$ cat src/rtl/uart_tx_framer.sv
// ----------------------------------------------------------------------------
// uart_tx_framer
//
// Serialises one byte per frame onto a UART line, one bit per clk edge:
//   start(0), data bits 0..7 (LSB first), optional parity, stop(1)
//   [, second stop(1) when UART_TX_STOP2_EN is defined].
// A frame is accepted on an edge where the FSM is idle and data_valid = 1.
// Requests arriving while a frame is in flight are dropped.
//
// Configuration macro:
//   UART_TX_STOP2_EN - append a second stop bit to every frame.
//
// Ports:
//   clk        in   bit clock, one serial bit per rising edge
//   rst        in   synchronous active-high reset
//   P_DATA     in   byte to send, latched on acceptance
//   data_valid in   send request
//   PAR_EN     in   insert parity bit, latched on acceptance
//   parity_bit in   parity value from upstream, sampled when leaving DATA
//   TX_OUT     out  serial line, idles high (registered)
//   busy       out  frame in progress (registered)
//   tx_done    out  one-cycle pulse once the frame has finished (registered)
// ----------------------------------------------------------------------------
module uart_tx_framer (
    input  logic       clk,
    input  logic       rst,
    input  logic [7:0] P_DATA,
    input  logic       data_valid,
    input  logic       PAR_EN,
    input  logic       parity_bit,
    output logic       TX_OUT,
    output logic       busy,
    output logic       tx_done
);

`ifdef UART_TX_STOP2_EN
    typedef enum logic [2:0] {
        StIdle,
        StStart,
        StData,
        StParity,
        StStop,
        StStop2
    } state_e;
`else
    typedef enum logic [2:0] {
        StIdle,
        StStart,
        StData,
        StParity,
        StStop
    } state_e;
`endif

    state_e     state_q, state_d;
    logic [2:0] cnt_q, cnt_d;
    logic [7:0] data_q, data_d;
    logic       par_en_q, par_en_d;
    logic       tx_q, tx_d;
    logic       busy_q, busy_d;
    logic       done_q, done_d;

    // Outputs are computed one state ahead so they can be driven from flops:
    // the value in tx_d is what the line shows in the state being entered.
    always_comb begin
        state_d  = state_q;
        cnt_d    = cnt_q;
        data_d   = data_q;
        par_en_d = par_en_q;
        tx_d     = 1'b1;
        busy_d   = 1'b1;
        done_d   = 1'b0;

        unique case (state_q)
            StIdle: begin
                busy_d = 1'b0;
                if (data_valid) begin
                    data_d   = P_DATA;
                    par_en_d = PAR_EN;
                    state_d  = StStart;
                    tx_d     = 1'b0;
                    busy_d   = 1'b1;
                end
            end
            StStart: begin
                state_d = StData;
                cnt_d   = 3'd0;
                tx_d    = data_q[0];
            end
            StData: begin
                if (cnt_q == 3'd7) begin
                    cnt_d = 3'd0;
                    if (par_en_q) begin
                        state_d = StParity;
                        tx_d    = parity_bit;
                    end else begin
                        state_d = StStop;
                    end
                end else begin
                    cnt_d = cnt_q + 3'd1;
                    tx_d  = data_q[cnt_q + 3'd1];
                end
            end
            StParity: begin
                state_d = StStop;
            end
`ifdef UART_TX_STOP2_EN
            StStop: begin
                state_d = StStop2;
            end
            StStop2: begin
                state_d = StIdle;
                busy_d  = 1'b0;
                done_d  = 1'b1;
            end
`else
            StStop: begin
                state_d = StIdle;
                busy_d  = 1'b0;
                done_d  = 1'b1;
            end
`endif
            default: begin
                state_d = StIdle;
                busy_d  = 1'b0;
            end
        endcase
    end

    always_ff @(posedge clk) begin
        if (rst) begin
            state_q  <= StIdle;
            cnt_q    <= 3'd0;
            data_q   <= 8'h00;
            par_en_q <= 1'b0;
            tx_q     <= 1'b1;
            busy_q   <= 1'b0;
            done_q   <= 1'b0;
        end else begin
            state_q  <= state_d;
            cnt_q    <= cnt_d;
            data_q   <= data_d;
            par_en_q <= par_en_d;
            tx_q     <= tx_d;
            busy_q   <= busy_d;
            done_q   <= done_d;
        end
    end

    assign TX_OUT  = tx_q;
    assign busy    = busy_q;
    assign tx_done = done_q;

endmodule

$ cat config.mk
export PLATFORM = ihp-sg13g2
export DESIGN_NAME = uart_tx_framer
export DESIGN_NICKNAME = d
export VERILOG_FILES = /design/src/rtl/uart_tx_framer.sv
export SDC_FILE = /design/constraint.sdc
export NUM_CORES = 1
export LEC_CHECK = 0
export ABC_AREA = 1
export ABC_CLOCK_PERIOD_IN_PS = 800
export BUFFER_PORTS_ARGS = -buffer_cell sg13g2_buf_2
export CAP_MARGIN = 20
export CORE_AREA = 20 20 86 89
export DETAILED_ROUTE_END_ITERATION = 8
export DIE_AREA = 0 0 106 109
export SLEW_MARGIN = 20
export SYNTH_ARGS = -nofsm -noshare
export SYNTH_HDL_FRONTEND = slang
export SYNTH_SLANG_ARGS = --single-unit
$ cat constraint.sdc
create_clock -name clk -period 0.8 [get_ports clk]
set_input_delay 0.04 -clock clk [delete_from_list [all_inputs] [get_ports clk]]
set_output_delay 0.04 -clock clk [all_outputs]
set_load 0.01 [all_outputs]
## Word level (Yosys, flattened, before mapping)

Index checks and enable logic that the tools add are counted.

| storage, ports and cells | value |
|---|---|
| output and inout bits | 3 |
| bits in registers | 18 |
| logic and storage cells | 36 |
| bits of input ports | 13 |

| operators by class | value |
|---|---|
| $lt $le $gt $ge | 1 |
| reductions and logical operators | 5 |
| $add $sub $neg | 1 |
| eq/ne operators | 7 |
| muxes and demuxes | 15 |

Operators with widths:

| cell | count |
|---|---|
| $mux W3 | 4 |
| $pmux W3 S4 | 1 |
| $eq A3 B2 Y1 const B | 2 |
| $eq A3 B3 Y1 const B | 2 |
| $mux W1 | 6 |
| $pmux W3 S2 | 1 |
| $lt A3 B4 Y1 const B | 1 |
| $ne A2 B2 Y1 const B | 2 |
| $reduce_and A2 Y1 | 2 |
| $add A3 B1 Y3 const B | 1 |
| $bmux W1 S3 | 1 |
| $eq A3 B1 Y1 const B | 1 |
| $logic_not A3 Y1 | 1 |
| $pmux W1 S3 | 1 |
| $reduce_or A3 Y1 | 1 |
| $pmux W1 S2 | 1 |
| $reduce_bool A2 Y1 | 1 |

## Logic depth before layout (Yosys ltp)

Gate-level depths: netlist of run 1.

| logic depth | value |
|---|---|
| depth after elaboration | 5 |
| mapped depth | 9 |
| gate-level depth less buffers | 9 |

## Worst setup path after synthesis of run 1

No wires, ideal clock.

| timing | value |
|---|---|
| path type | register to register |
| from | register state_q[1] |
| to | register data_q[6] |
| data arrival time | 0.665 ns |
| buffers on the path | 2 |
| stages on the path, launching flop included | 7 |
| clock period less this slack | 0.787 ns |
| library setup time | 0.122 ns |
| setup slack | 0.013 ns |
| cells stage by stage | dfrbpq_1 > nor2_2 > nand3_1 > buf_4 > buf_8 > o21ai_1 > a21oi_1 |

| on the way | value |
|---|---|
| word-level cells in the longest chain between the ends | 2 |

Ends and longest elaborated chain:

| item | line | text |
|---|---|---|
| from (decl) | 55 | `state_e state_q, state_d;` |
| from (signal assigned) | 132 | `state_q <= StIdle;` |
| from (signal assigned) | 140 | `state_q <= state_d;` |
| $logic_not A3 Y1 | 74 | `unique case (state_q)` |
| $reduce_and A2 Y1 (no line) | n/a |  |
| to (signal assigned) | 142 | `data_q <= data_d;` |
| to (decl) | 57 | `logic [7:0] data_q, data_d;` |

No other way between the ends.
A chain may end at the register's enable or synchronous reset.

## Worst setup path after layout of run 1

| timing | value |
|---|---|
| from | register state_q[2] |
| to | register state_q[1] |

| on the way | value |
|---|---|
| word-level cells in the longest chain between the ends | 3 |
| elaborated cells on any way between the ends | 8 |
| those cells by class | eq/ne: 5; mux: 1; reduce/logical: 2 |

Ends and longest elaborated chain:

| item | line |
|---|---|
| $eq A3 B2 Y1 / $logic_not A3 Y1 (equally long branches) | 74 |
| $ne A2 B2 Y1 (no line) | n/a |
| $reduce_and A2 Y1 (no line) | n/a |

Parallel ways exist; a longest one is shown, timed or not.

==> impl_results.md, run 1 <==
* DR vias at 861
* Initial core utilization at 39.46%
* Unrepaired setup endpoints after global routing: true
* Final worst path period need at 840.3 ps
* Placeable Area at 0.004226 mm2
* Hold_ws at 20.35 ps
* Die X at 106 um
* Total gr overflow at 0
* Final setup violation count at 3
* Largest net degree at the start of global routing at 9
* Critical path peak fanout at 7
* Setup CP Type: reg2reg
* Area delta synth->final at 36.34%
* Routed len/inst at 18.14 um
* Final Slew Violations at 0
* Vias per Instance at 4.948
* First-pass GRT wire length at 4.636 mm
* Critical Path Start Type: register
* LEAKAGE at 132.3 nW
* Syn Inst Count at 114
* Initial antenna violation count at 0
* Maxcap violations at 0
* Failing checks: negative setup slack
* Clk pin slew, worst setup/hold paths at 60 ps
* Initial DRC count at 41
* Fin util at 53.80%
* GRT Overall Usage at 3.765%
* Netlist cell types at 20
* Status: complete, but fails checks
* # DRC at 0
* Seq cells post-synth at 18
* Post-layout power at 0.003031 W
* PortBufs at 15
* Routability Congestion at 0.4837
* Crit path capture: state_q[1]
* Top Ports at 16
* Die H at 109 um
* Reg2Reg Depth at 6
* Die Area at 0.01155 mm2
* Critical path data required time at 860 ps
* Place WS at -33.86 ps
* Skew final at 1.647 ps
* Post-cts hold buffer count at 0
* Hpwl dp at 2.218 mm
* CP arrival at 900 ps
* Crit share post-route at 105.0%
* FMAX at 1.190 GHz
* Max-fanout violation count at 0
* Total negative slack at -73.63 ps
* Share of cells above drive strength 1 at 29.89%
* Row cnt at 17
* ANT cells at 0
* Wl on Metal2 at 1.822 mm
* Setup crit end kind: register
* Clock Path Buffers at 2
* Metal4 WL at 103 um
* Worst setup path start: state_q[2]
* Number of CTS-inserted buffers at 5
* CTS tree: done
* Max VDD drop at 24.51 mV
* Clk root buf: buf_2
* Worst-Margin Slew at 171.3 ps
* Final net count at 187
* Post-Syn Area per Cell at 14.63 um2
* Power per cell area at 1333 mW/mm2
* N_taps at 0
* Max-slew headroom at 93.17%
* Metal3 WL at 1.231 mm
* Synth Cell Area at 0.001667 mm2
* Vias in the first global route at 805
* Seq/Total Area, Yosys at 52.88%
* R2r endpoint: state_q[1]
* Drt pass-1 iters at 4
* Clock sink count at 18
* Drt total wl at 3.157 mm
* R2R Path Start: state_q[2]
* Yosys warns at 1
* Max H-tree Level at 2
* Reg2Reg Setup Slack at -40 ps
* DRT antenna net count at 0
* Class of the worst hold path: in2reg
* Final hold viol count at 0
* Skew-Pair Late Insertion Delay at 190 ps
* Post-route setup slack at -40.33 ps
state kept, by name (all words and copies together) (netlist names):
register,flops
TX_OUT,1
busy,1
cnt_q,3
data_q,8
par_en_q,1
state_q,3
tx_done,1
cell usage after synthesis:
| cell type | number | area [um2] |
|---|---|---|
| nor2b_1 | 1 | 9.072 |
| dfrbpq_1 | 18 | 881.8 |
| a22oi_1 | 1 | 10.85 |
| inv_4 | 1 | 10.89 |
| buf_1 | 1 | 7.258 |
| buf_4 | 1 | 14.52 |
| nor3_1 | 6 | 54.43 |
| tiehi | 1 | 7.258 |
| nand2_2 | 1 | 10.89 |
| nor2_2 | 1 | 10.89 |
| nand2b_1 | 1 | 9.072 |
| nor2_1 | 6 | 43.55 |
| a21oi_1 | 14 | 127.0 |
| inv_2 | 1 | 7.258 |
| buf_8 | 1 | 23.59 |
| nand2_1 | 17 | 123.4 |
| nand3b_1 | 2 | 25.40 |
| inv_1 | 20 | 108.9 |
| nand3_1 | 7 | 63.50 |
| o21ai_1 | 13 | 117.9 |
per-layer routing:
metal	part of all wire, %	track usage [%]
Metal3	39	5.916
Metal4	3.3	0.1635
Metal2	58	9.358
Metal5	0	0
logic make-up after synthesis:
group / after synthesis / share of synthesized area [%]
and+or+nand+nor: 42 / 21.00
AOI/OAI and AO/OA: 28 / 15.34
buffers and inverters: 25 / 10.34
DFF: 18 / 52.88
other: 1 / 0.4353
cells in the final DEF, fill, tap and decap left out, types with 5 or more instances in the layout:
| cell type | synthesis | final |
|---|---|---|
| buf_1 | 1 | 13 |
| nand2_1 | 17 | 15 |
| nand3_1 | 7 | 7 |
| dfrbpq_1 | 18 | 13 |
| a21oi_1 | 14 | 11 |
| tiehi | 1 | 18 |
| inv_1 | 20 | 21 |
| buf_2 | 0 | 25 |
| dfrbpq_2 | 0 | 5 |
| o21ai_1 | 13 | 13 |
through the flow:
| step | std cells | area (um2) |
|---|---|---|
| 3_5_place_dp | 160 | 2034 |
| 6_report | 174 | 2273 |
| 4_1_cts | 170 | 2141 |
| 2_1_floorplan | 131 | 1791 |
| 5_1_grt | 174 | 2273 |
| 3_3_place_gp | 160 | 2034 |
where the power goes:
group | internal [W] | switching, W | total, W
combinational | 0.000502 | 0.000554 | 0.00106
sequential | 0.00156 | 0.0000884 | 0.00165
clock | 0.000132 | 0.000195 | 0.000327
layout make-up:
cell class / instances / area [um2]
timing repair buffer: 39 / 399.2
tie: 18 / 130.6
fill: 252 / 1952
clock inverter: 2 / 10.89
multi-input combinational: 70 / 664.1
clock buffer: 5 / 45.36
inverter: 22 / 132.5
sequential: 18 / 890.9
how the worst min path moves through the flow:
stage	cells past startpoint	slack, ps	to	start
floorplan	1	90	cnt_q[1]	rst
CTS	2	7	cnt_q[1]	rst
finish	2	20	cnt_q[1]	rst
global placement	2	210	cnt_q[1]	rst
detailed placement	2	200	cnt_q[1]	rst
global route	2	8	cnt_q[1]	rst
what timing repair did:
item / in CTS / in global routing
pin swaps: 1 / 1
endpoints found under the setup margin: 11 / 16
setup buffers: 3 / 4
gates resized for setup: 6 / 19
critical path: stages (launching register included):
cell and delay, ps:
dfrbpq_2 210, inv_4 40, nand3_1 110, buf_1 100, o21ai_1 100, nor2_1 80, nor3_2 80
(Power assumes the default switching activity.)
==> run 2, diff against run 1 <==
--- a/config.mk
+++ b/config.mk
@@ -12,6 +12,7 @@
 export CORE_AREA = 20 20 86 89
 export DETAILED_ROUTE_END_ITERATION = 8
 export DIE_AREA = 0 0 106 109
+export RECOVER_POWER = 50
 export SLEW_MARGIN = 20
 export SYNTH_ARGS = -nofsm -noshare
 export SYNTH_HDL_FRONTEND = slang
==> run 2 against run 1 <==
  * The run still ends with negative setup slack unresolved
  * Register-to-register slack barely moved
  * Hold slack did not move
  * Critical path depth did not move
  * First-iteration DRC count rose by 20%
  * Design area fell by 0.24%
  * Via count did not move
  * Clock-buffer cell count did not move
  * Final cell count did not move
  * Fmax did not move
  * Clock power barely moved
  * Critical path type unchanged
==> impl_results.md, run 2 (synthesized netlist as in run 1, its figures left out) <==
* Status: complete, but fails checks
* Failing checks: negative setup slack
* Final Slew Violations at 0 (unchanged)
* Skew-Pair Late Insertion Delay at 190 ps (about the same)
* Placed Cells at 160 (unchanged)
* Critical path peak fanout at 7 (unchanged)
* CTS tree: done
* Leading cell types in the layout, fill and taps excluded: 22 x buf_2, 21 x inv_1, 18 x tiehi
* Sw Share at 27.69% (+0.040 points)
* Max VDD drop at 24.51 mV (unchanged)
* Initial core utilization at 39.46% (unchanged)
* Sw power at 0.0008370 W (-0.12%)
* Final setup violation count at 3 (unchanged)
* Routability Congestion at 0.4837 (unchanged)
* Final hold viol count at 0 (unchanged)
* Drt pass-1 iters at 4 (unchanged)
* Unrepaired setup endpoints after global routing: true
* Initial antenna violation count at 0 (unchanged)
* Largest Register: data_q
* Setup crit end kind: register
* Skew final at 1.647 ps (unchanged)
* Clk pin slew, worst setup/hold paths at 60 ps (about the same)
* Hold_ws at 20.35 ps (unchanged)
* Total gr overflow at 0 (unchanged)
* Number of CTS-inserted buffers at 5 (unchanged)
* Clock sink count at 18 (unchanged)
* Largest net degree at the start of global routing at 9 (unchanged)
* Final cell count without fillers at 174 (unchanged)
* N_taps at 0 (unchanged)
* DRT antenna net count at 0 (unchanged)
* Max H-tree Level at 2 (unchanged)
* Vias per Instance at 4.948 (unchanged)
* Maxcap violations at 0 (unchanged)
* Power per cell area at 1333 mW/mm2 (about the same)
* Reg2Reg Setup Slack at -40 ps (about the same)
* Drt total wl at 3.148 mm (-0.29%)
* Max-slew headroom at 93.17% (unchanged)
* Commonest non-fill, non-tap cell in the layout: buf_2
* Crit share post-route at 105.0% (unchanged)
* Area delta synth->final at 36.02%
* Routed len/inst at 18.09 um (-0.29%)
* FMAX at 1.190 GHz (unchanged)
* Clock share of power at 10.8% (about the same)
* Final worst path period need at 840.3 ps (unchanged)
* Top Ports at 16 (unchanged)
* Die H at 109 um (unchanged)
* LEAKAGE at 132.5 nW (+0.13%)
* Worst-Margin Slew at 171.3 ps (unchanged)
* Clk root buf: buf_2
* Setup CP Type: reg2reg
* Critical path data required time at 860 ps (about the same)
* Critical Path Start Type: register
* Hpwl dp at 2.218 mm (unchanged)
* Max reg flops at 8 (unchanged)
* CP arrival at 900 ps (about the same)
* P_int at 0.002186 W (-0.32%)
* Share of cells above drive strength 1 at 28.16% (-1.7 points)
* # DRC at 0 (unchanged)
* Class of the worst hold path: in2reg
* DR vias at 861 (unchanged)
* First-pass GRT wire length at 4.636 mm (unchanged)
* Initial DRC count at 49 (+20%)
* Die X at 106 um (unchanged)
* PortBufs at 15 (unchanged)
* Clock Path Buffers at 2 (unchanged)
* Combinational group share of total power at 34.7% (-0.2 points)
* Biggest regs: data_q: 8 flops, cnt_q: 3 flops, state_q: 3 flops
* Reg power frac at 54.5% (about the same)
* Placeable Area at 0.004226 mm2 (unchanged)
* Area occupied by multi-input gates at 664.1 um2 (unchanged)
* Final net count at 187 (unchanged)
* Row cnt at 17 (unchanged)
* ANT cells at 0 (unchanged)
* Post-route setup slack at -40.33 ps (unchanged)
* Vias in the first global route at 805 (unchanged)
* Storage element area at 890.9 um2 (unchanged)
* GRT Overall Usage at 3.765% (unchanged)
* Max-fanout violation count at 0 (unchanged)
* Fillers at 252 (unchanged)
* Die Area at 0.01155 mm2 (unchanged)
-- run 2: timing repair --
item | 4_1_cts | 5_1_grt
setup buffers | 3 | 4
hold buffers | 0 | 0
pin swaps | 1 | 1
setup endpoints to repair | 11 | 16
resized for setup | 6 | 19
-- run 2: final timing paths --
check	startpoint	to	cells past startpoint
worst min register to register	data_q[5]	data_q[5]	2
worst max-delay path	state_q[2]	state_q[1]	6
worst min-delay path	rst	cnt_q[1]	2
worst max register to register	state_q[2]	state_q[1]	6
-- run 2: stage by stage --
stage | setup slack, ps | utilization (%) | cell area, um2 | setup TNS [ps] | total power (W)
2_1_floorplan | 12.51 | - | 1791 | 0 | 0.002173
3_3_place_gp | -24.96 | 48.13 | 2034 | -43.10 | 0.002424
3_5_place_dp | -33.86 | 48.13 | 2034 | -55.65 | 0.002452
4_1_cts | -15.62 | 50.67 | 2141 | -15.62 | 0.002853
5_1_grt | -103.5 | 53.67 | 2268 | -1048 | 0.003202
6_report | -40.33 | 53.67 | 2268 | -73.63 | 0.003023
-- run 2: final cells by class --
type	count	share of cell area, %
sequential	18	39.28
clock buffer	5	2.000
clock inverter	2	0.4800
multi-input combinational	70	29.28
inverter	22	5.840
tie	18	5.760
timing repair buffer	39	17.36
-- run 2: power groups by stage --
| stage | Sequential, W | Clock [W] | Combinational (W) |
|---|---|---|---|
| 2_1_floorplan | 0.00165 | 0 | 0.000522 |
| 5_1_grt | 0.00166 | 0.000380 | 0.00116 |
| 3_5_place_dp | 0.00164 | 0 | 0.000808 |
| 6_report | 0.00165 | 0.000327 | 0.00105 |
| 3_3_place_gp | 0.00164 | 0 | 0.000787 |
| 4_1_cts | 0.00164 | 0.000345 | 0.000872 |
-- run 2: critical path, stage by stage, from the launching register on --
cell	delay, ps
dfrbpq_2	210
inv_4	40
nand3_1	110
buf_1	100
o21ai_1	100
nor2_1	80
nor3_2	80
-- run 2: per-layer routing --
metal   GRT usage [%]  wire (um)
Metal5              0          0
Metal4         0.1635        103
Metal3          5.916       1226
Metal2          9.358       1818
==> run 3, diff against run 2 <==
--- a/config.mk
+++ b/config.mk
@@ -6,7 +6,7 @@
 export NUM_CORES = 1
 export LEC_CHECK = 0
 export ABC_AREA = 1
-export ABC_CLOCK_PERIOD_IN_PS = 800
+export ABC_CLOCK_PERIOD_IN_PS = 900
 export BUFFER_PORTS_ARGS = -buffer_cell sg13g2_buf_2
 export CAP_MARGIN = 20
 export CORE_AREA = 20 20 86 89
==> constraint.sdc (replaced) <==
create_clock -name clk -period 0.9 [get_ports clk]
set_input_delay 0.045 -clock clk [delete_from_list [all_inputs] [get_ports clk]]
set_output_delay 0.045 -clock clk [all_outputs]
set_load 0.01 [all_outputs]
==> run 3 against run 2 <==
  * The flow now finishes without violations
  * Clock power shrank 12%
  * Flip-flop and latch count is the same
  * Design area shrank 9.4%
  * Setup slack gained 110 ps
  * Wire length shrank 13%
  * Critical endpoint is now data_q[2]
  * Highest routed layer unchanged
==> impl_results.md, run 3 (synthesized netlist as in run 1, its figures left out) <==
* Worst-Margin Slew at 128.8 ps (-42.46 ps)
* Share of cells above drive strength 1 at 21.12% (-7.0 points)
* Die X at 106 um (unchanged)
* Max reg flops at 8 (unchanged)
* Combinational group share of total power at 27.9% (-6.8 points)
* ANT cells at 0 (unchanged)
* Area delta synth->final at 23.29%
* Critical path peak fanout at 8 (+1)
* Maxcap violations at 0 (unchanged)
* Finished Cell Area at 0.002056 mm2 (-9.4%)
* Final cell count without fillers at 161 (-7.5%)
* CP arrival at 900 ps (about the same)
* Clk pin slew, worst setup/hold paths at 60 ps (about the same)
* Power per cell area at 1182 mW/mm2 (-11%)
* Routed len/inst at 17.07 um (-5.7%)
* Clock share of power at 11.9% (+1.1 points)
* Largest net degree at the start of global routing at 9 (unchanged)
* Placeable Area at 0.004226 mm2 (unchanged)
* Clk root buf: buf_2
* Placed Cells at 152 (-5.0%)
* Metal4 WL at 86 um (-17%)
* N_taps at 0 (unchanged)
* Skew-Pair Late Insertion Delay at 190 ps (about the same)
* Top layer in use: Metal4
* Final hold viol count at 0 (unchanged)
* Drt total wl at 2.748 mm (-13%)
* Max H-tree Level at 2 (unchanged)
* GRT Overall Usage at 3.603% (-0.16 points)
* Unrepaired setup endpoints after global routing: true
* LEAKAGE at 141.0 nW (+6.5%)
* PortBufs at 15 (unchanged)
* Setup crit end kind: register
* Max-slew headroom at 94.86% (+1.7 points)
* First-pass GRT wire length at 4.485 mm (-3.3%)
* Critical path data required time at 980 ps (+120 ps)
* Place WS at 50.55 ps (+84.41 ps)
* Initial DRC count at 72 (+47%)
* Final worst path period need at 825.7 ps (-14.64 ps)
* Vias in the first global route at 785 (-2.5%)
* Largest Register: data_q
* Sw Share at 26.49% (-1.2 points)
* Vias per Instance at 5.006 (+1.2%)
* DRT antenna net count at 0 (unchanged)
* Drt pass-1 iters at 4 (unchanged)
* FMAX at 1.211 GHz (+1.8%)
* Class of the worst hold path: in2reg
* Final setup violation count at 0 (-3)
* Critical Path Start Type: register
* Die H at 109 um (unchanged)
* Placed inst area at 0.001958 mm2 (-3.7%)
* Final net count at 174 (-7.0%)
* Hpwl dp at 2.148 mm (-3.2%)
* DR vias at 806 (-6.4%)
* Number of CTS-inserted buffers at 5 (unchanged)
* Final Slew Violations at 0 (unchanged)
* Leading cell types in the layout, fill and taps excluded: 22 x inv_1, 21 x buf_2, 18 x tiehi
* Setup CP Type: reg2reg
* Initial antenna violation count at 0 (unchanged)
* Status: finished, final reports clean
* Max VDD drop at 8.376 mV (-66%)
* Max-fanout violation count at 0 (unchanged)
* Biggest regs: data_q: 8 flops, cnt_q: 3 flops, state_q: 3 flops
* Commonest non-fill, non-tap cell in the layout: inv_1
* Post-cts hold buffer count at 0 (unchanged)
* Hold_ws at 28.29 ps (+7.938 ps)
* Post-route setup slack at 74.31 ps (+114.6 ps)
* # DRC at 0 (unchanged)
* Routability Congestion at 0.4843 (+0.12%)
* Clock Path Buffers at 2 (unchanged)
* Die Area at 0.01155 mm2 (unchanged)
* P_int at 0.001786 W (-18%)
* Total negative slack at 0 ps (+73.63 ps)
* Clock sink count at 18 (unchanged)
* Skew final at 4.946 ps (+3.298 ps)
* Crit share post-route at 91.74% (-13 points)
* Reg power frac at 60.3% (+5.8 points)
* CTS tree: done
* Top Ports at 16 (unchanged)
* Total gr overflow at 0 (unchanged)
* Metal3 WL at 1.186 mm (-3.3%)
* Row cnt at 17 (unchanged)
* Sw power at 0.0006436 W (-23%)
* Initial core utilization at 39.46% (unchanged)
* Wl on Metal2 at 1.475 mm (-19%)
==> run 3: per-layer routing <==
metal / vias to the layer above / GRT usage (%)
Metal1: 456 / -
Metal2: 335 / 8.745
Metal3: 15 / 5.948
Metal4: 0 / 0
Metal5: - / 0
==> run 3: final timing paths <==
| check | from | end | slack [ps] | cells after the start |
|---|---|---|---|---|
| setup / recovery | state_q[1] | data_q[2] | 70 | 6 |
| hold reg to reg | data_q[5] | data_q[5] | 300 | 2 |
| setup reg to reg | state_q[1] | data_q[2] | 70 | 6 |
| hold / removal | rst | cnt_q[1] | 30 | 2 |
==> run 3: timing repair <==
item                                    CTS  global route
setup buffers                             0             2
gates resized for setup                   0            11
endpoints found under the hold margin     0             0
endpoints found under the setup margin    0             8
==> run 3: layout make-up <==
class,instances,area [um2]
Fill cell,271,2170
Timing Repair Buffer,26,232.2
Tie cell,18,130.6
Clock buffer,5,45.36
Sequential cell,18,889.1
Multi-Input combinational cell,70,620.5
Clock inverter,2,10.89
Inverter,22,127.0
==> run 3: power by group through the flow <==
| stage | combinational (W) | clock, W | sequential [W] |
|---|---|---|---|
| after floorplan | 0.000464 | 0 | 0.00147 |
| after global placement | 0.000624 | 0 | 0.00146 |
| after detailed placement | 0.000635 | 0 | 0.00147 |
| after CTS | 0.000638 | 0.000300 | 0.00145 |
| after global routing | 0.000775 | 0.000330 | 0.00148 |
| final | 0.000678 | 0.000288 | 0.00146 |
==> run 3: metrics by stage <==
stage          utilization (%)  power [W]
6_report                 48.65   0.002430
2_1_floorplan                -   0.001932
3_5_place_dp             46.33   0.002103
4_1_cts                  47.66   0.002388
5_1_grt                  48.65   0.002589
3_3_place_gp             46.33   0.002089
==> run 3: worst max-delay path, stage by stage, from the launching register on <==
cell      delay (ps)
dfrbpq_2         210
nor2_2            70
nand3_1           80
buf_4            110
buf_1             90
o21ai_1          100
a21oi_1           50
